<file path="src/rtl/iot_sensor_pkg.sv">
// Shared types and constants for the sensor-interface I2C master.
package iot_sensor_pkg;

    // Transaction sequencer states of the single-byte I2C master
    typedef enum logic [3:0] {
        IDLE,
        START,
        ADDR,
        ADDR_ACK,
        WR_DATA,
        WR_ACK,
        RD_DATA,
        RD_NACK,
        STOP,
        DONE
    } i2c_mst_state_e;

    // clk cycles per quarter bit period (100 kHz SCL from a 100 MHz clk)
    localparam int I2C_CLK_DIV_DEFAULT = 250;

    // Bit slots from accept to the done pulse, full transfer and address NACK
    localparam int I2C_SLOTS_FULL      = 20;
    localparam int I2C_SLOTS_ADDR_NACK = 11;

endpackage

</file>
<file path="src/rtl/i2c_bit_timer.sv">
// Quarter-period timer for one I2C bit slot, with SCL clock-stretch hold.
module i2c_bit_timer #(
    parameter int CLK_DIV = 250
) (
    input  logic       clk,
    input  logic       rst_n,
    input  logic       run,
    input  logic       scl_i,
    output logic [1:0] phase,
    output logic       sample_stb,
    output logic       slot_end
);

    localparam int            QW    = (CLK_DIV > 1) ? $clog2(CLK_DIV) : 1;
    localparam logic [QW-1:0] QLAST = QW'(CLK_DIV - 1);

    logic [QW-1:0] qcnt;
    logic          q_last;
    logic          stretch_hold;

    assign q_last = (qcnt == QLAST);

    // A slave holding SCL low after we released it freezes the slot in q2
    assign stretch_hold = (phase == 2'd2) && !scl_i;

    assign sample_stb = run && (phase == 2'd2) && q_last && !stretch_hold;
    assign slot_end   = run && (phase == 2'd3) && q_last;

    // Quarter counter and phase; cleared whenever the sequencer is not running
    always_ff @(posedge clk) begin
        if (!rst_n || !run) begin
            qcnt  <= '0;
            phase <= 2'd0;
        end else if (!stretch_hold) begin
            if (q_last) begin
                qcnt  <= '0;
                phase <= phase + 2'd1;
            end else begin
                qcnt <= qcnt + QW'(1);
            end
        end
    end

endmodule

</file>
<file path="src/rtl/i2c_master_controller.sv">
// Single-byte I2C master: START, address+R/W, one data byte, STOP.
module i2c_master_controller
    import iot_sensor_pkg::*;
#(
    parameter int CLK_DIV = I2C_CLK_DIV_DEFAULT
) (
    input  logic       clk,
    input  logic       rst_n,
    input  logic       start_read,
    input  logic [6:0] slave_addr,
    input  logic       read_write_n,
    input  logic [7:0] write_data,
    output logic [7:0] i2c_read_data,
    output logic       transaction_done,
    output logic       ack_error,
    output logic       busy,
    output logic       scl_oe,
    input  logic       scl_i,
    output logic       sda_oe,
    input  logic       sda_i
);

    i2c_mst_state_e state_q, state_d;

    logic [1:0] phase;
    logic       sample_stb;
    logic       slot_end;
    logic       run;
    logic       accept;

    logic [2:0] bit_cnt;
    logic       err_q;
    logic [7:0] rd_data_q;
    logic [7:0] tx_sr;
    logic [7:0] rx_sr;
    logic [7:0] wdata_q;
    logic       rw_q;

    assign accept = (state_q == IDLE) && start_read;
    assign run    = (state_q != IDLE) && (state_q != DONE);

    i2c_bit_timer #(
        .CLK_DIV (CLK_DIV)
    ) u_bit_timer (
        .clk        (clk),
        .rst_n      (rst_n),
        .run        (run),
        .scl_i      (scl_i),
        .phase      (phase),
        .sample_stb (sample_stb),
        .slot_end   (slot_end)
    );

    // State register
    always_ff @(posedge clk) begin
        if (!rst_n) begin
            state_q <= IDLE;
        end else begin
            state_q <= state_d;
        end
    end

    // Next-state: advance on slot boundaries, byte states run for 8 slots
    always_comb begin
        state_d = state_q;
        unique case (state_q)
            IDLE:     if (start_read) state_d = START;
            START:    if (slot_end) state_d = ADDR;
            ADDR:     if (slot_end && bit_cnt == 3'd7) state_d = ADDR_ACK;
            ADDR_ACK: if (slot_end) state_d = err_q ? STOP : (rw_q ? RD_DATA : WR_DATA);
            WR_DATA:  if (slot_end && bit_cnt == 3'd7) state_d = WR_ACK;
            WR_ACK:   if (slot_end) state_d = STOP;
            RD_DATA:  if (slot_end && bit_cnt == 3'd7) state_d = RD_NACK;
            RD_NACK:  if (slot_end) state_d = STOP;
            STOP:     if (slot_end) state_d = DONE;
            DONE:     state_d = IDLE;
            default:  state_d = IDLE;
        endcase
    end

    // Bus drive: SCL low in q0/q1 of clocked slots; START/STOP shape SDA around high SCL
    always_comb begin
        scl_oe = 1'b0;
        sda_oe = 1'b0;
        unique case (state_q)
            START: begin
                sda_oe = phase[1];
            end
            ADDR, WR_DATA: begin
                scl_oe = ~phase[1];
                sda_oe = ~tx_sr[7];
            end
            ADDR_ACK, WR_ACK, RD_DATA, RD_NACK: begin
                scl_oe = ~phase[1];
            end
            STOP: begin
                scl_oe = ~phase[1];
                sda_oe = (phase != 2'd3);
            end
            default: begin
                scl_oe = 1'b0;
                sda_oe = 1'b0;
            end
        endcase
    end

    // Bit counter, NACK flag and the externally visible read byte
    always_ff @(posedge clk) begin
        if (!rst_n) begin
            bit_cnt   <= 3'd0;
            err_q     <= 1'b0;
            rd_data_q <= 8'h00;
        end else begin
            if (accept) begin
                bit_cnt <= 3'd0;
                err_q   <= 1'b0;
            end
            if (slot_end && (state_q == ADDR || state_q == WR_DATA || state_q == RD_DATA)) begin
                bit_cnt <= bit_cnt + 3'd1;
            end
            if (sample_stb && (state_q == ADDR_ACK || state_q == WR_ACK) && sda_i) begin
                err_q <= 1'b1;
            end
            if (slot_end && state_q == STOP && rw_q && !err_q) begin
                rd_data_q <= rx_sr;
            end
        end
    end

    // Request latch and shift registers; contents only matter inside a transaction
    always_ff @(posedge clk) begin
        if (accept) begin
            tx_sr   <= {slave_addr, read_write_n};
            rw_q    <= read_write_n;
            wdata_q <= write_data;
        end else if (slot_end && (state_q == ADDR || state_q == WR_DATA)) begin
            tx_sr <= {tx_sr[6:0], 1'b0};
        end else if (slot_end && state_q == ADDR_ACK) begin
            tx_sr <= wdata_q;
        end
        if (sample_stb && state_q == RD_DATA) begin
            rx_sr <= {rx_sr[6:0], sda_i};
        end
    end

    assign i2c_read_data    = rd_data_q;
    assign transaction_done = (state_q == DONE);
    assign ack_error        = (state_q == DONE) && err_q;
    assign busy             = rst_n && ((state_q != IDLE) || start_read);

endmodule

</file>
<file path="config.mk">
export PLATFORM = ihp-sg13g2
export DESIGN_NAME = i2c_master_controller
export DESIGN_NICKNAME = d
export VERILOG_FILES = /design/src/rtl/iot_sensor_pkg.sv /design/src/rtl/i2c_bit_timer.sv /design/src/rtl/i2c_master_controller.sv
export SDC_FILE = /design/constraint.sdc
export NUM_CORES = 1
export LEC_CHECK = 0
export ABC_AREA = 1
export BUFFER_PORTS_ARGS = -buffer_cell sg13g2_buf_4
export CAP_MARGIN = 20
export CORE_MARGIN = 20
export CORE_UTILIZATION = 52
export DETAILED_ROUTE_END_ITERATION = 7
export PLACE_DENSITY = 0.78
export SYNTH_ARGS = -nofsm -noshare
export SYNTH_HDL_FRONTEND = slang
export SYNTH_SLANG_ARGS = --single-unit
</file>
<file path="constraint.sdc">
create_clock -name clk -period 1.1 [get_ports clk]
set_input_delay 0.22 -clock clk [delete_from_list [all_inputs] [get_ports clk]]
set_output_delay 0.22 -clock clk [all_outputs]
set_load 0.1 [all_outputs]
</file>
---- Word level (Yosys, flattened, before mapping) ----
Cells that the tools add are included.
Widths: inputs -> output; s select.
word-level totals
  flip-flop bits (word level) ............. 51
  input port bits ......................... 21
  output and inout port bits .............. 13
cells by class
  bitwise operators ....................... 3
  muxes and demuxes ....................... 21
  add/subtract/negate cells ............... 3
  reductions and logical operators ........ 40
  eq/ne operators ......................... 23
operator list
  operator             number
  $mux 4               9
  $mux 8               4
  $pmux 4 s8           1
  $logic_and 1x1->1    20
  $eq 4x3->1 const B   4
  $ne 2x2->1 const B   8
  $add 8x1->8 const B  1
  $eq 4x2->1 const B   2
  $eq 4x4->1 const B   2
  $eq 8x8->1 const B   1
  $reduce_and 8->1     1
  $reduce_or 7->1      1
  $mux 3               2
  $logic_not 1->1      5
  $logic_or 1x1->1     5
  $eq 2x2->1 const B   2
  $eq 4x1->1 const B   1
  $logic_not 4->1      1
  $ne 4x4->1 const B   1
  $reduce_bool 2->1    2
  $reduce_bool 4->1    1
  $reduce_or 2->1      2
  $add 3x1->3 const B  1
  $eq 3x3->1 const B   1
  8 further kinds      12

---- Logic depth before layout (Yosys ltp) ----
Gate-level depths: netlist of the first run.
  word-level depth ........................ 8
  gate-level depth with buffers ........... 13
  mapped depth without buffers ............ 11

---- Cells and area by module ----
From an unflattened synthesis of the first run, not the netlist that was laid out.
second synthesis, totals
  cell total of the unflattened synthesis .. 327
  area, all modules ....................... 4909.6 um^2
by module, submodules not included
  module                 instances  area each (um^2)  cells each
  i2c_master_controller  1          3879.0            253
  i2c_bit_timer          1          1030.6            74

---- Worst setup path before layout of the first run ----
No wires, ideal clock.
  path kind ............................... reg-to-output
  start ................................... register state_q[2]
  end ..................................... output port sda_oe
  arrival time ............................ 1.298 ns
  cell stages (with the launch flop) ...... 6
  path buffers ............................ 0
  path slack .............................. -0.418 ns
  path through ............................ dfrbpq_1 nor3_2 nand2_2 nand2_2 inv_1 o21ai_1
on the way
  word-level cells in the longest chain between the ends .. 3
ends and longest elaborated chain
  what                                             RTL line                     source
  from (decl)                                      i2c_master_controller.sv:23  i2c_mst_state_e state_q, state_d;
  from (signal assigned)                           i2c_master_controller.sv:59  state_q <= state_d;
  $eq 4x2->1 / $eq 4x3->1 (equally long branches)  i2c_master_controller.sv:85  unique case (state_q)
  $reduce_or 2->1                                  i2c_master_controller.sv:85
  $pmux 1 s3 *                                     i2c_master_controller.sv:85
  to (decl)                                        i2c_master_controller.sv:19  output logic sda_oe,
Every way passes the cells marked *; elsewhere a longest branch is shown, timed or not.

---- Worst setup path in the final report of the first run ----
  start ................................... register state_q[0]
  end ..................................... output port sda_oe
Same word-level chain as after synthesis.

==> impl_metrics.env, run 1 <==
export IMPL_run_status="finished with violations"
export IMPL_violations_in_the_final_reports="setup timing"
export IMPL_post_route_cell_area_um2=6940
export IMPL_regToRegStartpoint="state_q[0]$_SDFFE_PN0P_"
export IMPL_n_tap_cell=0
export IMPL_antennaDiodeCount=0
export IMPL_most_common_cell_in_the_netlist="sg13g2_nand2_1"
export IMPL_via_count_of_the_first_global_routing_pass=2511
export IMPL_ys_ff_latch=51
export IMPL_syn_cell_area_um2=4920
export IMPL_numPlacedInstances=460
export IMPL_detailroute_via_count=2569
export IMPL_synth_top_cells_by_count="sg13g2_nand2_1, sg13g2_dfrbpq_1, sg13g2_inv_1, sg13g2_nand3_1, sg13g2_nor2_1"
export IMPL_grt_antenna_before_repair=0
export IMPL_ys_top_cells_by_area="sg13g2_dfrbpq_1, sg13g2_nand2_1, sg13g2_nand3_1"
export IMPL_tritoncts="built"
export IMPL_max_vdd_ir_drop_uv=8850
export IMPL_globalplace_congestion=0.501
export IMPL_metal4_length_um=414
export IMPL_io_pins=34
export IMPL_dieWidth_um=137
export IMPL_timing_rr_end="tx_sr[7]$_DFFE_PP_"
export IMPL_timing_critical_path_required_ns=0.88
export IMPL_synth_flop_cell="sg13g2_dfrbpq_1"
export IMPL_synth_avg_cell_area_um2=14.8
export IMPL_worst_pin_slew_ns=0.210
export IMPL_antenna_violating_nets_post_route=0
export IMPL_rsz_0062_raised_after_global_routing="true"
export IMPL_area_growth_synth_to_final_pct=41.1
export IMPL_post_dp_cell_area_um2=6140
export IMPL_timing_fmax_mhz=779
export IMPL_crit_fanout=4
export IMPL_summed_negative_setup_slack_over_all_endpoints_ns=-2.99
export IMPL_power_density_nw_per_um2=893
export IMPL_nNetsFinal=523
export IMPL_worst_slack_setup_final_ns=-0.184
export IMPL_wl_per_cell_um=19.6
export IMPL_synth_cell_type_count=26
export IMPL_ys_seq_area_frac=0.508
export IMPL_floorplan_die_height_um=137
export IMPL_tritoncts_num_buffers=9
export IMPL_detail_route_first_pass_iterations=4
export IMPL_detailedPlacementHpwl_mm=7.23
export IMPL_yosys_area_top_type="sg13g2_dfrbpq_1"
export IMPL_vias_per_cell=5.07
export IMPL_final_min_clock_period_ns=1.28
export IMPL_dr_first_iter_drc_count=134
export IMPL_placementRows=25
export IMPL_track_usage=0.0682
export IMPL_worst_ep_arrival_time_ns=1.06
export IMPL_initial_core_util=0.537
export IMPL_core_area_um2=9160
export IMPL_metal3_wirelength_mm=3.94
export IMPL_die_area_um2=18800
export IMPL_detailedPlace_worstSlack_ns=-0.128
export IMPL_ctsLongestPathBuffers=2
export IMPL_fin_crit_sh=1.17
export IMPL_max_slew_margin=0.916
export IMPL_worstSetupPathType="reg -> out"
export IMPL_min_delay_path_class="in -> reg"
export IMPL_r2r_worst_path_cells=10
export IMPL_clk_pin_slew_worst_paths_ns=0.05
export IMPL_drt_total_wl_mm=9.96
export IMPL_r2r_slack_ns=-0.13
export IMPL_cts_hold_repair_buffers=0
export IMPL_end_point_of_the_critical_path="sda_oe"
export IMPL_ctsHtreeMaxLevel=3
export IMPL_leakage_dissipation_nw=187
export IMPL_share_of_the_synthesized_area_in_the_top_cell_type=0.508
export IMPL_clock_tree_root_cell="sg13g2_buf_4"
export IMPL_timing_final_setup_violations=38
export IMPL_numPortBuffers=33
export IMPL_grt_start_max_net_pins=9
export IMPL_maxCapViolations=0
export IMPL_critPathCaptureType="output port"
export IMPL_routedLengthmetal2_mm=5.60
export IMPL_ys_warnings_count=1
export IMPL_final_max_slew_violation_count=0
export IMPL_worstSkewPairLatency_ns=0.23
export IMPL_drc_violation_count_after_routing=0
export IMPL_grt_first_pass_wirelength_mm=14.8
export IMPL_final_layout_size_suffix_gt1_frac=0.325
export IMPL_overflow=0
export IMPL_clock_sinks=51
export IMPL_cp_startpoint="state_q[0]$_SDFFE_PN0P_"
export IMPL_synthesized_netlist_cell_count=333
export IMPL_finalClockSkew_ns=0.00517
export IMPL_final_hold_viol_count=0
export IMPL_instances_no_fill=507
export IMPL_startpoint_type="register"
export IMPL_number_of_max_fanout_violations_in_the_final_report=0
## placed cells by master (no fill, tap or decap), types with 9 or more instances in the layout
cell type / synthesis / routed
sg13g2_dfrbpq_1: 51 / 40
sg13g2_buf_8: 2 / 10
sg13g2_nor2b_2: 2 / 11
sg13g2_nand3_1: 30 / 30
sg13g2_nor3_2: 1 / 9
sg13g2_dfrbpq_2: 0 / 11
sg13g2_nor2_2: 6 / 18
sg13g2_tiehi: 1 / 51
sg13g2_buf_4: 1 / 44
sg13g2_nand2_1: 72 / 51
sg13g2_buf_1: 2 / 61
sg13g2_o21ai_1: 22 / 22
sg13g2_inv_1: 36 / 33
sg13g2_inv_2: 3 / 9
sg13g2_nand2_2: 8 / 29
sg13g2_a21oi_1: 16 / 14
sg13g2_nor2_1: 27 / 15
sg13g2_buf_2: 5 / 13
## metrics by stage
stage	power, mW	hold slack (ns)	utilization
after floorplan	4.41	0.266	-
after global placement	4.89	0.275	0.670
after detailed placement	4.96	0.282	0.670
after CTS	5.88	0.155	0.711
after global routing	6.48	0.149	0.757
final	6.20	0.162	0.757
## area by class of cell
class / count / area [um2]
Clock buffer: 11 / 145
Clock inverter: 5 / 27.2
Fill cell: 398 / 2220
Inverter: 41 / 269
Multi-Input combinational cell: 230 / 2270
Sequential cell: 51 / 2520
Tie cell: 51 / 370
Timing Repair Buffer: 118 / 1340
## cell families (layout without fill, tap and decap cells)
family          count (synthesis)  after routing  synth area share
simple gates                  180            180             0.307
buf+inv                        51            175            0.0734
mux                             8              8            0.0295
flops                          51             51             0.508
other cells                     1             51           0.00148
compound gates                 42             42            0.0811
## sequential cells by signal (all words and copies together), names as in the netlist
name,flops
wdata_q,8
bit_cnt,3
err_q,1
u_bit_timer.qcnt,8
i2c_read_data,8
u_bit_timer.phase,2
tx_sr,8
rx_sr,8
rw_q,1
state_q,4
## worst max-delay path, cell delays in order, from the launching register on
cell,delay (ns)
sg13g2_dfrbpq_2,0.22
sg13g2_nor2_2,0.12
sg13g2_nand3_1,0.13
sg13g2_nand2_2,0.07
sg13g2_inv_2,0.03
sg13g2_o21ai_1,0.12
sg13g2_buf_8,0.14
## metal layers
metal   vias up  global-route usage  part of all wire
Metal1     1393                   -                 -
Metal4        0            0.000985             0.042
Metal5        -                   0                 0
Metal3       76               0.104              0.40
Metal2     1100               0.178              0.56
## where the power goes
part | switching, mW | internal (mW)
logic | 1.22 | 0.998
registers | 0.175 | 3.05
clock network | 0.421 | 0.336
## repair_timing
item / CTS / global route
pin swaps: 24 / 28
setup endpoints to repair: 37 / 43
setup buffers: 11 / 20
gates resized for setup: 29 / 54
gates cloned: 0 / 0
## worst min-delay path by stage
| stage | start | to | depth (start not counted) |
|---|---|---|---|
| after floorplan | bit_cnt[2]$_SDFFE_PN0P_ | bit_cnt[2]$_SDFFE_PN0P_ | 2 |
| after global placement | bit_cnt[2]$_SDFFE_PN0P_ | bit_cnt[2]$_SDFFE_PN0P_ | 2 |
| after detailed placement | bit_cnt[2]$_SDFFE_PN0P_ | bit_cnt[2]$_SDFFE_PN0P_ | 2 |
| after CTS | rst_n | i2c_read_data[4]$_SDFFE_PN0P_ | 3 |
| after global routing | rst_n | i2c_read_data[4]$_SDFFE_PN0P_ | 3 |
| final | rst_n | i2c_read_data[4]$_SDFFE_PN0P_ | 3 |
Note: power is estimated with default switching activity, not from simulation.
==> inputs of run 2 (changes only) <==
- CORE_MARGIN: 20 -> 24
==> impl_metrics.env, run 2 (synthesized netlist as in run 1, its figures left out) <==
export IMPL_track_usage=0.0621
export IMPL_sequential_share_of_power=0.498
export IMPL_grt_start_max_net_pins=9
export IMPL_worst_pin_slew_ns=0.276
export IMPL_maxCapViolations=0
export IMPL_grt_first_pass_wirelength_mm=15.1
export IMPL_initial_core_util=0.537
export IMPL_globalplace_congestion=0.501
export IMPL_timing_rr_end="tx_sr[5]$_DFFE_PP_"
export IMPL_regToRegStartpoint="state_q[2]$_SDFFE_PN0P_"
export IMPL_tritoncts="built"
export IMPL_r2r_worst_path_cells=11
export IMPL_run_status="finished with violations"
export IMPL_number_of_max_fanout_violations_in_the_final_report=0
export IMPL_nNetsFinal=527
export IMPL_final_layout_size_suffix_gt1_frac=0.319
export IMPL_p_sw_mw=1.87
export IMPL_numPortBuffers=33
export IMPL_overflow=0
export IMPL_violations_in_the_final_reports="setup timing"
export IMPL_worstSetupPathType="reg -> out"
export IMPL_grt_antenna_before_repair=0
export IMPL_final_min_clock_period_ns=1.37
export IMPL_worst_path_largest_cell_delay_ns=0.21
export IMPL_dieWidth_um=145
export IMPL_clock_tree_root_cell="sg13g2_buf_4"
export IMPL_comb_power_share=0.384
export IMPL_n_tap_cell=0
export IMPL_detailedPlacementHpwl_mm=7.12
export IMPL_power_density_nw_per_um2=920
export IMPL_wl_per_cell_um=19.9
export IMPL_rsz_0062_raised_after_global_routing="true"
export IMPL_io_pins=34
export IMPL_fin_crit_sh=1.25
export IMPL_r2r_slack_ns=-0.26
export IMPL_drt_total_wl_mm=10.2
export IMPL_metal3_wirelength_mm=4.02
export IMPL_drc_violation_count_after_routing=0
export IMPL_final_hold_viol_count=0
export IMPL_worstHoldEndpoint="i2c_read_data[4]$_SDFFE_PN0P_"
export IMPL_dr_first_iter_drc_count=202
export IMPL_placementRows=25
export IMPL_ctsLongestPathBuffers=2
export IMPL_min_delay_path_class="in -> reg"
export IMPL_worst_slack_setup_final_ns=-0.273
export IMPL_clock_power_share=0.118
export IMPL_timing_fmax_mhz=728
export IMPL_clk_pin_slew_worst_paths_ns=0.05
export IMPL_final_max_slew_violation_count=0
export IMPL_path_cells="inv_4, nor2_2, nand2_1, inv_1, a22oi_1, o21ai_1, buf_8"
export IMPL_area_growth_synth_to_final_pct=42.6
export IMPL_startpoint_type="register"
export IMPL_critPathCaptureType="output port"
export IMPL_core_area_um2=9160
export IMPL_antenna_violating_nets_post_route=0
export IMPL_crit_fanout=5
export IMPL_leakage_dissipation_nw=186
export IMPL_die_area_um2=21100
export IMPL_switching_share=0.290
export IMPL_layout_cells_most_common_list="sg13g2_buf_1, sg13g2_nand2_1, sg13g2_tiehi"
export IMPL_via_count_of_the_first_global_routing_pass=2576
export IMPL_timing_critical_path_required_ns=0.88
export IMPL_floorplan_die_height_um=145
export IMPL_max_slew_margin=0.890
export IMPL_detailroute_via_count=2635
export IMPL_detail_route_first_pass_iterations=4
export IMPL_timing_hold_ws_ns=0.156
export IMPL_hold_path_cell_count=3
export IMPL_routedLengthmetal2_mm=5.70
export IMPL_vias_per_cell=5.16
export IMPL_timing_final_setup_violations=47
export IMPL_total_power_mw=6.45
export IMPL_clock_sinks=51
export IMPL_power_internal_mw=4.58
export IMPL_layout_commonest_cell="sg13g2_buf_1"
export IMPL_slowest_stage_cell_cp="sg13g2_dfrbpq_2"
export IMPL_cts_hold_repair_buffers=0
export IMPL_hold_path_startpoint="rst_n"
export IMPL_max_vdd_ir_drop_uv=10200
export IMPL_ctsHtreeMaxLevel=3
export IMPL_antennaDiodeCount=0
export IMPL_tritoncts_num_buffers=9
export IMPL_worstSkewPairLatency_ns=0.24
export IMPL_worst_ep_arrival_time_ns=1.15
export IMPL_finalClockSkew_ns=0.00562
export IMPL_metal4_length_um=454
-- run 2: cell count changes in the layout (fill, tap and decap cells not counted), sizes merged --
| cell | previous run | this run |
|---|---|---|
| buf | 129 | 133 |
-- run 2: worst max-delay path by stage --
stage                               endpoint                             start  slack, ns
5_1_grt                               sda_oe           state_q[0]$_SDFFE_PN0P_      -0.40
4_1_cts                               sda_oe           state_q[2]$_SDFFE_PN0P_      -0.21
3_3_place_gp   i2c_read_data[0]$_SDFFE_PN0P_           state_q[2]$_SDFFE_PN0P_      -0.04
3_5_place_dp              tx_sr[2]$_DFFE_PP_  u_bit_timer.qcnt[4]$_SDFFE_PP0N_      -0.13
2_1_floorplan                         sda_oe           state_q[1]$_SDFFE_PN0P_      -0.41
6_report                              sda_oe           state_q[0]$_SDFFE_PN0P_      -0.27
-- run 2: cell type report --
| type | count | area (um2) |
|---|---|---|
| Sequential cell | 51 | 2520 |
| Multi-Input combinational cell | 230 | 2260 |
| Fill cell | 397 | 2150 |
| Timing Repair Buffer | 122 | 1440 |
| Tie cell | 51 | 370 |
| Inverter | 41 | 259 |
| Clock buffer | 11 | 145 |
| Clock inverter | 5 | 27.2 |
-- run 2: timing repair --
| item | CTS | global route |
|---|---|---|
| pin swaps | 18 | 29 |
| gates resized for setup | 26 | 62 |
| setup buffers | 14 | 24 |
| setup endpoints to repair | 40 | 47 |
| endpoints found under the hold margin | 0 | 0 |
-- run 2: critical path: cells and delay by family (launching register included) --
kind,cells,cell delay (ns)
simple gates,2,0.22
buf+inv,3,0.29
compound gates,2,0.20
flops,1,0.21
-- run 2: power by group through the flow --
stage | Combinational [mW] | Sequential (mW) | Clock [mW]
2_1_floorplan | 1.21 | 3.20 | 0
3_3_place_gp | 1.67 | 3.24 | 0
3_5_place_dp | 1.72 | 3.25 | 0
4_1_cts | 1.88 | 3.21 | 0.788
5_1_grt | 2.68 | 3.24 | 0.855
6_report | 2.48 | 3.21 | 0.760
-- run 2: routing by layer --
| layer | global-route usage | part of all wire | up-vias |
|---|---|---|---|
| Metal5 | 0 | 0.000098 | - |
| Metal2 | 0.165 | 0.56 | 1148 |
| Metal1 | - | - | 1404 |
| Metal4 | 0.000430 | 0.045 | 2 |
| Metal3 | 0.0916 | 0.39 | 81 |
-- run 2: metrics by stage --
step / instance area, um2 / util / setup slack [ns] / TNS, ns / std cells
after detailed placement: 6120 / 0.668 / -0.128 / -1.74 / 458
after floorplan: 5320 / - / -0.413 / -0.567 / 383
after global placement: 6120 / 0.668 / -0.0431 / -0.422 / 458
final: 7010 / 0.765 / -0.273 / -5.47 / 511
after global routing: 7010 / 0.765 / -0.396 / -10.45 / 511
after CTS: 6510 / 0.711 / -0.212 / -1.75 / 488
